### config.mk
export PLATFORM = asap7
export DESIGN_NAME = run_ctrl_flat
export DESIGN_NICKNAME = d
export VERILOG_FILES = /design/src/rtl/run_ctrl_if.sv /design/src/rtl/run_ctrl.sv /design/src/flat_wrapper.sv
export SDC_FILE = /design/constraint.sdc
export NUM_CORES = 1
export LEC_CHECK = 0
export ABC_AREA = 1
export BUFFER_PORTS_ARGS = -buffer_cell BUFx4_ASAP7_75t_R
export CAP_MARGIN = 20
export CORE_MARGIN = 2.5
export CORE_UTILIZATION = 40
export CORNER = TC
export DETAILED_ROUTE_END_ITERATION = 12
export HOLD_SLACK_MARGIN = 15.0
export PLACE_DENSITY = 0.62
export SLEW_MARGIN = 25
export SYNTH_ARGS = -nofsm -noshare
export SYNTH_HDL_FRONTEND = slang
export SYNTH_SLANG_ARGS = --single-unit
### constraint.sdc
# times in ps, capacitances in fF
create_clock -name clk -period 385 [get_ports clk]
set_input_delay 57.75 -clock clk [delete_from_list [all_inputs] [get_ports clk]]
set_output_delay 57.75 -clock clk [all_outputs]
set_load 5 [all_outputs]
### src/rtl/run_ctrl_if.sv
// run_ctrl_if: host load stream, RAM write port, CPU control/debug and dump stream of the run controller.
// master is the controller side, slave is the machine/host side.
interface run_ctrl_if #(
  parameter int DATA_W   = 8,
  parameter int ADDR_W   = 8,
  parameter int NUM_REGS = 8,
  parameter int CYC_W    = 32
);
  localparam int SEL_W = (NUM_REGS > 1) ? $clog2(NUM_REGS) : 1;

  logic              start;
  logic [ADDR_W:0]   load_len;
  logic              load_valid;
  logic [DATA_W-1:0] load_data;
  logic              load_ready;
  logic              mem_we;
  logic [ADDR_W-1:0] mem_addr;
  logic [DATA_W-1:0] mem_wdata;
  logic              cpu_reset;
  logic              cpu_clk_en;
  logic              cpu_halted;
  logic [SEL_W-1:0]  reg_sel;
  logic [DATA_W-1:0] reg_rdata;
  logic              dump_valid;
  logic [DATA_W-1:0] dump_data;
  logic              dump_last;
  logic              dump_ready;
  logic              busy;
  logic              timed_out;
  logic [CYC_W-1:0]  cycle_count;

  modport master (
    input  start, load_len, load_valid, load_data, cpu_halted, reg_rdata, dump_ready,
    output load_ready, mem_we, mem_addr, mem_wdata, cpu_reset, cpu_clk_en, reg_sel,
           dump_valid, dump_data, dump_last, busy, timed_out, cycle_count
  );

  modport slave (
    output start, load_len, load_valid, load_data, cpu_halted, reg_rdata, dump_ready,
    input  load_ready, mem_we, mem_addr, mem_wdata, cpu_reset, cpu_clk_en, reg_sel,
           dump_valid, dump_data, dump_last, busy, timed_out, cycle_count
  );
endinterface

### src/rtl/run_ctrl.sv
// run_ctrl: loads a program image, pulses CPU reset, runs the CPU under a watchdog, then dumps the registers.
// Optional macro RUN_CTRL_CYCLE_COUNT_EN appends the run cycle count (LSB word first) to the dump.
module run_ctrl #(
  parameter int DATA_W     = 8,
  parameter int ADDR_W     = 8,
  parameter int NUM_REGS   = 8,
  parameter int RST_CYCLES = 2,
  parameter int TIMEOUT    = 10000,
  parameter int CYC_W      = 32
) (
  input logic        clk,
  input logic        reset,
  run_ctrl_if.master bus
);
  localparam int SEL_W = (NUM_REGS > 1) ? $clog2(NUM_REGS) : 1;
`ifdef RUN_CTRL_CYCLE_COUNT_EN
  localparam int CNT_WORDS = (CYC_W + DATA_W - 1) / DATA_W;
`else
  localparam int CNT_WORDS = 0;
`endif
  localparam int DUMP_WORDS = NUM_REGS + CNT_WORDS;
  localparam int K_W        = $clog2(DUMP_WORDS + 1);
  localparam int RC_W       = $clog2(RST_CYCLES + 1);

  localparam logic [2:0] IDLE = 3'd0;
  localparam logic [2:0] LOAD = 3'd1;
  localparam logic [2:0] CRST = 3'd2;
  localparam logic [2:0] RUN  = 3'd3;
  localparam logic [2:0] DUMP = 3'd4;
  localparam logic [2:0] DONE = 3'd5;

  localparam logic [RC_W-1:0]  RST_LAST  = RC_W'(RST_CYCLES - 1);
  localparam logic [K_W-1:0]   K_REGS    = K_W'(NUM_REGS);
  localparam logic [K_W-1:0]   K_LAST    = K_W'(DUMP_WORDS - 1);
  localparam logic [CYC_W-1:0] TIMEOUT_C = CYC_W'(TIMEOUT);

  logic [2:0]        state;
  logic [ADDR_W:0]   load_len_q;
  logic [ADDR_W:0]   load_cnt;
  logic [RC_W-1:0]   rst_cnt;
  logic [K_W-1:0]    dump_k;
  logic              cap_pending;
  logic              load_ready_q;
  logic              mem_we_q;
  logic [ADDR_W-1:0] mem_addr_q;
  logic [DATA_W-1:0] mem_wdata_q;
  logic [SEL_W-1:0]  reg_sel_q;
  logic              dump_valid_q;
  logic              dump_last_q;
  logic [DATA_W-1:0] dump_data_q;
  logic [DATA_W-1:0] dump_src;
  logic              timed_out_q;
  logic [CYC_W-1:0]  cycle_count_q;
  logic              expired;
  logic              run_en;

  // The clock gate drops combinationally on halt or expiry so the CPU never advances past that cycle.
  assign expired = (cycle_count_q >= TIMEOUT_C);
  assign run_en  = (state == RUN) && !bus.cpu_halted && !expired;

`ifdef RUN_CTRL_CYCLE_COUNT_EN
  logic [CNT_WORDS*DATA_W-1:0] cnt_pad;
  assign cnt_pad = (CNT_WORDS*DATA_W)'(cycle_count_q);
`endif

  always_comb begin
    dump_src = bus.reg_rdata;
`ifdef RUN_CTRL_CYCLE_COUNT_EN
    if (dump_k >= K_REGS)
      dump_src = DATA_W'(cnt_pad >> ((int'(dump_k) - NUM_REGS) * DATA_W));
`endif
  end

  always_ff @(posedge clk or negedge reset) begin
    if (!reset) begin
      state         <= IDLE;
      load_len_q    <= '0;
      load_cnt      <= '0;
      rst_cnt       <= '0;
      dump_k        <= '0;
      cap_pending   <= 1'b0;
      load_ready_q  <= 1'b0;
      mem_we_q      <= 1'b0;
      mem_addr_q    <= '0;
      mem_wdata_q   <= '0;
      reg_sel_q     <= '0;
      dump_valid_q  <= 1'b0;
      dump_last_q   <= 1'b0;
      dump_data_q   <= '0;
      timed_out_q   <= 1'b0;
      cycle_count_q <= '0;
    end else begin
      mem_we_q <= 1'b0;
      case (state)
        IDLE: begin
          if (bus.start) begin
            load_len_q    <= bus.load_len;
            load_cnt      <= '0;
            rst_cnt       <= '0;
            cycle_count_q <= '0;
            timed_out_q   <= 1'b0;
            if (bus.load_len != '0) begin
              load_ready_q <= 1'b1;
              state        <= LOAD;
            end else begin
              state <= CRST;
            end
          end
        end
        LOAD: begin
          if (bus.load_valid && load_ready_q) begin
            mem_we_q    <= 1'b1;
            mem_addr_q  <= load_cnt[ADDR_W-1:0];
            mem_wdata_q <= bus.load_data;
            load_cnt    <= load_cnt + (ADDR_W+1)'(1);
            if (load_cnt + (ADDR_W+1)'(1) == load_len_q) begin
              load_ready_q <= 1'b0;
              state        <= CRST;
            end
          end
        end
        CRST: begin
          if (rst_cnt == RST_LAST)
            state <= RUN;
          else
            rst_cnt <= rst_cnt + RC_W'(1);
        end
        RUN: begin
          dump_k      <= '0;
          cap_pending <= 1'b0;
          if (bus.cpu_halted) begin
            state <= DUMP;
          end else if (expired) begin
            timed_out_q <= 1'b1;
            state       <= DUMP;
          end else if (cycle_count_q != '1) begin
            cycle_count_q <= cycle_count_q + CYC_W'(1);
          end
        end
        // Each word: select register, capture one cycle later, then hold until accepted.
        DUMP: begin
          if (dump_valid_q) begin
            if (bus.dump_ready) begin
              dump_valid_q <= 1'b0;
              dump_last_q  <= 1'b0;
              if (dump_last_q)
                state <= DONE;
              else
                dump_k <= dump_k + K_W'(1);
            end
          end else if (cap_pending) begin
            dump_data_q  <= dump_src;
            dump_valid_q <= 1'b1;
            dump_last_q  <= (dump_k == K_LAST);
            cap_pending  <= 1'b0;
          end else begin
            if (dump_k < K_REGS)
              reg_sel_q <= dump_k[SEL_W-1:0];
            cap_pending <= 1'b1;
          end
        end
        DONE: state <= IDLE;
        default: state <= IDLE;
      endcase
    end
  end

  assign bus.load_ready  = load_ready_q;
  assign bus.mem_we      = mem_we_q;
  assign bus.mem_addr    = mem_addr_q;
  assign bus.mem_wdata   = mem_wdata_q;
  assign bus.cpu_reset   = (state == IDLE) || (state == LOAD) || (state == CRST);
  assign bus.cpu_clk_en  = run_en;
  assign bus.reg_sel     = reg_sel_q;
  assign bus.dump_valid  = dump_valid_q;
  assign bus.dump_data   = dump_data_q;
  assign bus.dump_last   = dump_last_q;
  assign bus.busy        = (state != IDLE);
  assign bus.timed_out   = timed_out_q;
  assign bus.cycle_count = cycle_count_q;
endmodule

### src/flat_wrapper.sv
// flat-port wrapper written by rule: the top's interface ports become plain ports
module run_ctrl_flat 
#(
  parameter int DATA_W     = 8,
  parameter int ADDR_W     = 8,
  parameter int NUM_REGS   = 8,
  parameter int RST_CYCLES = 2,
  parameter int TIMEOUT    = 10000,
  parameter int CYC_W      = 32
)
  (clk, reset, bus_start, bus_load_len, bus_load_valid, bus_load_data, bus_cpu_halted, bus_reg_rdata, bus_dump_ready, bus_load_ready, bus_mem_we, bus_mem_addr, bus_mem_wdata, bus_cpu_reset, bus_cpu_clk_en, bus_reg_sel, bus_dump_valid, bus_dump_data, bus_dump_last, bus_busy, bus_timed_out, bus_cycle_count);
  run_ctrl_if #(.DATA_W(DATA_W), .ADDR_W(ADDR_W), .NUM_REGS(NUM_REGS), .CYC_W(CYC_W)) bus_i ();
  input logic clk;
  input logic reset;
  input wire logic [$bits(bus_i.start)-1:0] bus_start;
  input wire logic [$bits(bus_i.load_len)-1:0] bus_load_len;
  input wire logic [$bits(bus_i.load_valid)-1:0] bus_load_valid;
  input wire logic [$bits(bus_i.load_data)-1:0] bus_load_data;
  input wire logic [$bits(bus_i.cpu_halted)-1:0] bus_cpu_halted;
  input wire logic [$bits(bus_i.reg_rdata)-1:0] bus_reg_rdata;
  input wire logic [$bits(bus_i.dump_ready)-1:0] bus_dump_ready;
  output wire logic [$bits(bus_i.load_ready)-1:0] bus_load_ready;
  output wire logic [$bits(bus_i.mem_we)-1:0] bus_mem_we;
  output wire logic [$bits(bus_i.mem_addr)-1:0] bus_mem_addr;
  output wire logic [$bits(bus_i.mem_wdata)-1:0] bus_mem_wdata;
  output wire logic [$bits(bus_i.cpu_reset)-1:0] bus_cpu_reset;
  output wire logic [$bits(bus_i.cpu_clk_en)-1:0] bus_cpu_clk_en;
  output wire logic [$bits(bus_i.reg_sel)-1:0] bus_reg_sel;
  output wire logic [$bits(bus_i.dump_valid)-1:0] bus_dump_valid;
  output wire logic [$bits(bus_i.dump_data)-1:0] bus_dump_data;
  output wire logic [$bits(bus_i.dump_last)-1:0] bus_dump_last;
  output wire logic [$bits(bus_i.busy)-1:0] bus_busy;
  output wire logic [$bits(bus_i.timed_out)-1:0] bus_timed_out;
  output wire logic [$bits(bus_i.cycle_count)-1:0] bus_cycle_count;
  assign bus_i.start = bus_start;
  assign bus_i.load_len = bus_load_len;
  assign bus_i.load_valid = bus_load_valid;
  assign bus_i.load_data = bus_load_data;
  assign bus_i.cpu_halted = bus_cpu_halted;
  assign bus_i.reg_rdata = bus_reg_rdata;
  assign bus_i.dump_ready = bus_dump_ready;
  assign bus_load_ready = bus_i.load_ready;
  assign bus_mem_we = bus_i.mem_we;
  assign bus_mem_addr = bus_i.mem_addr;
  assign bus_mem_wdata = bus_i.mem_wdata;
  assign bus_cpu_reset = bus_i.cpu_reset;
  assign bus_cpu_clk_en = bus_i.cpu_clk_en;
  assign bus_reg_sel = bus_i.reg_sel;
  assign bus_dump_valid = bus_i.dump_valid;
  assign bus_dump_data = bus_i.dump_data;
  assign bus_dump_last = bus_i.dump_last;
  assign bus_busy = bus_i.busy;
  assign bus_timed_out = bus_i.timed_out;
  assign bus_cycle_count = bus_i.cycle_count;
  run_ctrl #(.DATA_W(DATA_W), .ADDR_W(ADDR_W), .NUM_REGS(NUM_REGS), .RST_CYCLES(RST_CYCLES), .TIMEOUT(TIMEOUT), .CYC_W(CYC_W)) u_core (.clk(clk), .reset(reset), .bus(bus_i));
endmodule
Word-level counts from Yosys, hierarchy flattened
Cells that the tools add are included.
{ "classes": {"addsub": 4, "n_mul": 0, "div": 0, "n_lt_le_gt_ge": 2, "n_eq_ne": 25, "shifts": 0, "muxes": 46, "bitwise": 2, "reduce_logical": 28} }
{ "ops": {"columns": ["operator", "n"], "rows": [
  ["$mux 32", 4],
  ["$pmux 32 s2", 1],
  ["$add 32x1->32 const B", 1],
  ["$ge 32x14->1 const B", 1],
  ["$ne 32x32->1 const B", 1],
  ["$mux 3", 9],
  ["$mux 9", 2],
  ["$ne 2x2->1 const B", 9],
  ["$pmux 9 s2", 1],
  ["$mux 1", 17],
  ["$pmux 3 s5", 1],
  ["$ne 2x1->1 const B", 7],
  ["$mux 4", 3],
  ["$reduce_and 3->1", 4],
  ["$reduce_and 4->1", 3],
  ["$reduce_and 5->1", 2],
  ["$reduce_bool 2->1", 5],
  ["$add 9x1->9 const B", 1],
  ["$eq 9x9->1", 1],
  ["$reduce_bool 9->1", 1],
  ["$pmux 4 s2", 1],
  ["$reduce_and 8->1", 1],
  ["$eq 3x2->1 const B", 2],
  ["$mux 2", 3],
  ["17 further kinds", 26]
]} }
{ "totals": {"ff_bits": 92, "latchBits": 0, "ram_bits": 0, "romBits": 0, "inputBits": 31, "wordCells": 123, "memories": 0} }

Depth between registers and ports, before layout
Gate-level depths: netlist (run 1).
{ "logic_depth": {"ltp_word": 5, "ltp_mapped": 12, "depth_no_buf": 11} }

Worst setup path after synthesis (run 1)
Ideal clock, no wire load.
{ "synth_timing": {"kind": "flip-flop to flip-flop", "start": "register u_core.load_cnt[1]", "end": "register u_core.state[1]", "setup_time_ps": 21.9, "t_arrival_ps": 296.1, "required_ps": 363.1, "slack_ps": 67.0, "stages_incl_launch_ff": 12, "n_path_buf": 0, "path_cell_list": "DFFASRHQNx1 NOR2x2 NAND2x2 INVx4 NAND2x2 NAND2x2 XOR2x2 NAND2x1 NOR3x1 AOI21x1 OAI21x1 NAND2x2"} }
{ "synth_via": {"elab_chain_cells": 4} }
{ "synth_lines": {"columns": ["element", "line_no", "source"], "rows": [
  ["start: declaration", "run_ctrl.sv:39", "logic [ADDR_W:0] load_cnt;"],
  ["start signal: assignment", "run_ctrl.sv:115", "load_cnt <= load_cnt + (ADDR_W+1)'(1);"],
  ["$add 9x1->9", "run_ctrl.sv:116", "if (load_cnt + (ADDR_W+1)'(1) == load_len_q) begin"],
  ["$eq 9x9->1", "run_ctrl.sv:116", null],
  ["$ne 2x1->1 (no source line)", null, null],
  ["$reduce_and 8->1 (no source line)", null, null],
  ["end signal: assignment", "run_ctrl.sv:118", "state <= CRST;"],
  ["end signal: assignment", "run_ctrl.sv:124", "state <= RUN;"],
  ["end signal: assignment", "run_ctrl.sv:132", "state <= DUMP;"],
  ["end: declaration", "run_ctrl.sv:37", "logic [2:0] state;"]
]} }
Every way passes these cells.
A chain may end at the register's enable or synchronous reset.

Worst setup path in the final report (run 1)
{ "layout_timing": {"start": "register u_core.cycle_count_q[8] (netlist: u_core.bus.cycle_count[8])", "end": "output bus_cpu_clk_en"} }
{ "layout_via": {"elab_chain_cells": 3} }
{ "layout_lines": {"columns": ["element", "line_no", "source"], "rows": [
  ["start: declaration", "run_ctrl.sv:53", "logic [CYC_W-1:0] cycle_count_q;"],
  ["start signal: assignment", "run_ctrl.sv:137", "cycle_count_q <= cycle_count_q + CYC_W'(1);"],
  ["$ge 32x14->1", "run_ctrl.sv:58", "assign expired = (cycle_count_q >= TIMEOUT_C);"],
  ["$logic_not 1->1", "run_ctrl.sv:59", "assign run_en = (state == RUN) && !bus.cpu_halted && !expired;"],
  ["$logic_and 1x1->1", "run_ctrl.sv:59", null],
  ["end: declaration", "flat_wrapper.sv:27", "output wire logic [$bits(bus_i.cpu_clk_en)-1:0] bus_cpu_clk_en;"]
]} }
Every way passes these cells.

==> results of run 1 <==
-- repair_timing --
item	in CTS	in global routing
pin swaps	1	1
gates resized for setup	1	3
hold buffers	17	4
hold endpoints to repair	17	24
setup buffers	2	3
endpoints found under the setup margin	1	1
-- cell type report --
type	count	area (um2)	area share [%]
multi-input cells	312	31.5	33.7
flip-flops and latches	92	34.9	37.3
clock buffers	11	1.27	1.36
tie cells	92	4.02	4.31
repair buffers	135	13.5	14.4
well taps	98	2.86	3.06
clock inverters	5	0.423	0.452
inverters	109	4.96	5.31
-- logic make-up after synthesis --
| family | count (synthesis) |
|---|---|
| AOI/OAI and AO/OA | 120 |
| xor gates and xnor gates | 11 |
| buffers and inverters | 124 |
| DFF | 92 |
| other | 1 |
| and+or+nand+nor | 181 |
-- Yosys cell counts, drive strengths merged (6+ instances only) --
cell | number | area share (%)
INV | 109 | 6.8
DFFASRHQN | 92 | 48
AO21 | 67 | 8.1
NOR2 | 62 | 7.6
NAND2 | 42 | 5.7
AND3 | 34 | 4.1
OAI21 | 20 | 3.2
AOI21 | 16 | 2.6
BUF | 15 | 1.7
AND2 | 11 | 1.4
XOR2 | 10 | 2.2
AND4 | 7 | 0.98
NAND3 | 7 | 1.5
OA21 | 7 | 0.98
OR3 | 7 | 0.84
AO32 | 6 | 0.96
NOR3 | 6 | 1.5
-- power breakdown --
part           switching [mW]  internal [mW]
Combinational           0.372          0.273
Clock                  0.0991         0.0658
Sequential             0.0625          0.322
Total                   0.533          0.660
-- critical path, delay by kind of cell (launching register included) --
kind                   cells  cell delay (ps)
AO/OA/AOI/OAI              2               46
buffers and inverters      3               70
AND/OR/NAND/NOR            3               55
flip-flops                 1               70
-- per-layer routing --
| layer | wire length, um | GRT usage [%] |
|---|---|---|
| M7 | 0 | 0 |
| M6 | 0 | 0 |
| M5 | 65 | 1.60 |
| M4 | 189 | 3.29 |
| M3 | 780 | 11.6 |
| M2 | 574 | 11.8 |
-- worst max path at each step --
| stage | to | slack, ps | cells past startpoint |
|---|---|---|---|
| 2_1_floorplan | u_core.state[1] | 67 | 11 |
| 3_3_place_gp | u_core.state[1] | 54 | 11 |
| 3_5_place_dp | u_core.state[1] | 48 | 11 |
| 4_1_cts | bus_cpu_clk_en | 2 | 8 |
| 5_1_grt | bus_cpu_clk_en | 2 | 8 |
| 6_report | bus_cpu_clk_en | 18 | 8 |
-- registers in the layout, summed over array words and instances (netlist names) --
register and cells:
u_core.bus.cycle_count 32, u_core.load_cnt 9, u_core.load_len_q 9, u_core.bus.dump_data 8, u_core.bus.mem_addr 8, u_core.bus.mem_wdata 8, u_core.dump_k 4, u_core.bus.reg_sel 3
u_core.state 3, u_core.rst_cnt 2, u_core.bus.dump_last 1, u_core.bus.dump_valid 1, u_core.bus.load_ready 1, u_core.bus.mem_we 1, u_core.bus.timed_out 1, u_core.cap_pending 1
-- through the flow --
stage               worst slack (ps)  utilization (%)  hold WS (ps)
finish                          17.6             52.7          19.2
global route                    1.86             52.7          15.6
CTS                             1.60             52.0          15.2
detailed placement              47.5             50.2          59.0
global placement                54.4             50.2          58.2
floorplan                       67.0                -          36.6
==> impl_results.md, run 1 <==
- Status: complete, no violations
- Main combinational cell family by area after synthesis: simple AND/OR/NAND/NOR gates
- WHS Endpoint: u_core.load_len_q[6]
- Cells after DPL: 810
- Fin Clk Skew: approximately 4.5 ps
- Required time reported for the critical path endpoint: around 330 ps
- Fin cells: 854
- Number of failing setup endpoints in the final timing report: 0
- Effective utilization at floorplan: 41.0%
- Worst ir drop on vdd: roughly 2.8 mV
- Startpoint of the worst register-to-register path: u_core.load_cnt[1]
- Area post-placement: around 89 um2
- Clock tree from TritonCTS: done
- Number of maximum-capacitance violations: 0
- Cell Pwr Density: 12800 mW/mm2
- Summed instance area of the synthesized netlist: approximately 73 um2
- Number of nets in the layout: about 780
- Simple-gate share of the synthesized area: 24.4%
- First-pass GRT wire length: ~2600 um
- Number of warnings reported in the yosys synthesis log: 1
- Clk Latency, worst-skew pair: 66 ps
- Number of global-route vias before repair: 5039
- Nature of the critical path endpoint: output pin
- Vias/cell: 6.06
- Fraction of layout instances using a drive strength above 1: around 27%
- Leakage power: approximately 71 nW
- XOR/XNOR Fraction of Synth Area: approximately 2.4%
- Share of the cycle needed by the critical path after routing: a little over nine tenths
- Buffer levels on the longest clock path: 2
- Area of the die: 341 um2
- Highest-count cells in the layout ignoring fill and taps: BUFx4 (106), INVx1 (99), DFFASRHQNx1 (92), TIEHIx1 (92), AO21x1 (67)
- Detailed Route WL: approximately 1600 um
- Clock-pin transition on the worst setup and hold timing paths: between 20 and 30 ps
- Compound-Gate Fraction of Synth Area: between 15 and 20%
- Reg-to-reg setup timing slack: 45 ps
- CP cell instances: INVx2 -> NAND2x1 -> AOI21x1 -> OA211x2 -> NOR2x1 -> NAND2x2 -> INVx3 -> BUFx4
- Die width: between 15 and 20 um
- Final number of max-transition violations: 0
- Number of fill cells in the layout: about 980
- TNS Setup: 0 ps
- Std-Cell Rows: just under 50
- Worst-path cell with the longest stage delay: DFFASRHQNx1
- Routability congestion estimate: roughly 0.58
- DR WL/cell: around 1.9 um
- GRT overflow: 0
- Sequential area share after synthesis: 48.1%
- Maximum frequency from static timing analysis: 2720 MHz
- Die height: between 15 and 20 um
- Core Area: between 150 and 200 um2
- Worst hold path type: in2reg
- Detailed Route Iter0 Violations: 47
- Count of clock tree sinks: between 90 and 100
- Worst r2r dst: u_core.state[1]
- Estimated wirelength of the detail-placed design: around 1200 um
- Mapped Cells: 529
- Cells on Worst Hold Path: 2
- Area added between synthesis and finish: 28.8%
- Shortest period the worst path allows: around 370 ps
- Adder-cell share of the synthesized area: 0%
- Clk Tree Root Cell: BUFx4
- Worst Path Class, Setup: reg2out
- Count of buffers from port buffering: 97
- Arrival time of data at the critical path endpoint: 310 ps
- GRT Util Overall: a little under 6%
- Delay contributed by the slowest stage of the critical path: 70 ps
- Origin of the worst min-delay path: bus_load_len[6]
- Design Power: between 1 and 1.5 mW
- Total inserted antenna cells: 0
- Count of vias placed by the detailed router: approximately 5200
- Crit path from: u_core.bus.cycle_count[8]
- Number of design rule violations left after detail routing: 0
- Unrepaired setup endpoints after global routing: false
- Most used flip-flop cell after synthesis: DFFASRHQNx1
- Slew of the pin with the lowest slew margin: around 110 ps
- Iteration count of the initial detailed-routing pass: 3
- Fin area: about 93 um2
- Asr flop ratio synth: 100%
- Htree depth: 3
- Number of clock buffers inserted by TritonCTS: 9
- Remaining antenna violation count: 0
- Final Hold Fails: 0
- Cells on worst reg2reg path: 11
- Number of distinct library cells after synthesis: 33
- Most frequent standard cell in the layout excluding fill and tap cells: BUFx4
- Avg Inst Size Synth: around 0.14 um2
- Max_slew headroom: approximately 64%
- Largest net degree at the start of global routing: 93
- Worst-path maximum fanout: 6
- Critical Path Source Type: flip-flop
- Number of register bits inferred by synthesis: just over 90
- Number of I/O pins: slightly below 100
No activity file was read; power rests on OpenSTA's default activity.
==> run 2, diff against run 1 <==
GPL_TIMING_DRIVEN = 0   (was default)
==> impl_results.md, run 2 (synthesis results as in run 1) <==
- Status: complete, no violations
- Detailed Route WL: 1670 um
- Highest-count cells in the layout ignoring fill and taps: BUFx4 (106), INVx1 (100), DFFASRHQNx1 (92), TIEHIx1 (92), AO21x1 (67)
- Largest register FFs: 32
- Worst hold path type: in2async
- Share of the cycle needed by the critical path after routing: 95.3%
- Estimated wirelength of the detail-placed design: about 1300 um
- Detailed Route Iter0 Violations: between 100 and 150
- Die width: around 18 um
- Max_slew headroom: about 70%
- Routability congestion estimate: between 0.5 and 0.6
- Fin Clk Skew: approximately 4.8 ps
- Maximum frequency from static timing analysis: 2730 MHz
- Fraction of layout instances using a drive strength above 1: 28.6%
- Count of clock tree sinks: roughly 90
- Count of vias placed by the detailed router: ~5300
- Clock-pin transition on the worst setup and hold timing paths: roughly 27 ps
- Number of design rule violations left after detail routing: 0
- Final number of max-transition violations: 0
- Largest net degree at the start of global routing: slightly above 90
- Number of fill cells in the layout: a little under 1000
- TNS Setup: 0 ps
- Area of the die: roughly 340 um2
- Vias/cell: about 6.1
- Core Area: 177 um2
- Nature of the critical path endpoint: output pin
- DR WL/cell: 1.91 um
- Effective utilization at floorplan: between 40% and 50%
- GRT overflow: 0
- Number of nets in the layout: 800
- Shortest period the worst path allows: roughly 370 ps
- First-pass GRT wire length: between 2000 and 3000 um
- Amount of wire on M4 after detailed routing: 187 um
- Unrepaired setup endpoints after global routing: false
- Worst ir drop on vdd: approximately 3.0 mV
- Clk Latency, worst-skew pair: ~66 ps
- Htree depth: 3
- Buffer levels on the longest clock path: 2
- Worst-path maximum fanout: 5
- Std-Cell Rows: a little under 50
- Critical Path Source Type: flip-flop
- Remaining antenna violation count: 0
- Area added between synthesis and finish: 31.0%
- Required time reported for the critical path endpoint: roughly 330 ps
- Leakage power: between 70 and 80 nW
- Iteration count of the initial detailed-routing pass: 4
- Die height: between 15 and 20 um
- Number of failing setup endpoints in the final timing report: 0
- Total routed wire length on the M2 layer: 589 um
- Most frequent standard cell in the layout excluding fill and tap cells: BUFx4
- Worst Hold Slack: 22.6 ps
- Final Hold Fails: 0
- Arrival time of data at the critical path endpoint: a little over 300 ps
- Fin cells: ~870
- Util after Layout: between 50 and 60%
- Count of buffers from port buffering: just under 100
- Top layer reached by signal wires: M6
- Worst Path Class, Setup: reg2out
- Length of routed M3 wiring: roughly 800 um
- Total inserted antenna cells: 0
- Cell Pwr Density: between 10000 and 15000 mW/mm2
- Number of global-route vias before repair: around 5100
- GRT Util Overall: 5.89%
- Number of maximum-capacitance violations: 0
- Clk Tree Root Cell: BUFx4
- Number of I/O pins: between 90 and 100
- Number of clock buffers inserted by TritonCTS: 9
- Clock tree from TritonCTS: done
- Slew of the pin with the lowest slew margin: ~93 ps
- Cells after DPL: slightly above 800
-- run 2: cell types whose count changed in the layout (fill, tap and decap cells not counted) --
cell,before,now
INVx1,99,100
BUFx6f,0,3
BUFx3,15,17
BUFx2,21,35
INVx3,3,1
BUFx10,0,2
INVx2,8,6
INVx4,3,5
BUFx8,2,0
-- run 2: layout make-up --
type,instances,area [um2],share of cell area [%]
Sequential cell,92,34.9,36.7
Timing Repair Buffer,138,13.7,14.5
Multi-Input combinational cell,312,31.5,33.2
Tap cell,98,2.86,3.01
Inverter,109,4.97,5.23
Buffer,15,1.31,1.38
Clock buffer,12,1.40,1.47
Clock inverter,4,0.365,0.383
Tie cell,92,4.02,4.23
-- run 2: routing by layer --
metal / GRT usage (%) / vias up
M6: 0 / 0
M4: 3.02 / 79
M3: 11.6 / 294
M2: 11.9 / 2890
M1: - / 2065
M5: 2.28 / 4
M7: 0 / -
-- run 2: report_power, final --
group | switching (mW) | internal [mW] | total, mW
combinational | 0.381 | 0.293 | 0.674
clock | 0.0987 | 0.0718 | 0.170
sequential | 0.0594 | 0.322 | 0.381
-- run 2: path summary, 6_finish.rpt --
path                                                   to                 startpoint  slack, ps  depth (start not counted)
worst max-delay path                       bus_cpu_clk_en  u_core.bus.cycle_count[8]         18                          8
worst min-delay path                   u_core.load_cnt[5]                      reset         23                          3
worst max register to register            u_core.state[1]         u_core.load_cnt[1]         35                         11
worst min register to register     u_core.bus.mem_addr[0]     u_core.bus.mem_addr[0]         57                          1
max in group asynchronous       u_core.bus.cycle_count[8]                      reset        283                          4
min in group clk                    u_core.bus.load_ready                  bus_start         29                          3
-- run 2: timing repair --
item	in CTS	in global routing
setup buffers	7	10
pin swaps	1	1
hold buffers	18	4
endpoints found under the setup margin	1	1
resized for setup	6	2
hold endpoints to repair	18	19
-- run 2: per-stage QoR --
| stage | instance area (um2) | power [mW] | setup slack, ps |
|---|---|---|---|
| final | 95.1 | 1.23 | 18.1 |
| after global routing | 95.1 | 1.28 | 4.52 |
| after CTS | 93.1 | 1.22 | 1.58 |
| after detailed placement | 89.3 | 1.04 | 37.9 |
| after global placement | 89.3 | 1.03 | 41.2 |
| after floorplan | 76.5 | 0.873 | 67.0 |
-- run 2: worst max-delay path, cell delays in order, from the launching register on --
cell	delay, ps
DFFASRHQNx1	69
INVx2	22
NAND2x1	16
AOI21x1	15
OA211x2	32
NOR2x1	17
NAND2x2	24
INVx3	13
BUFx4	32
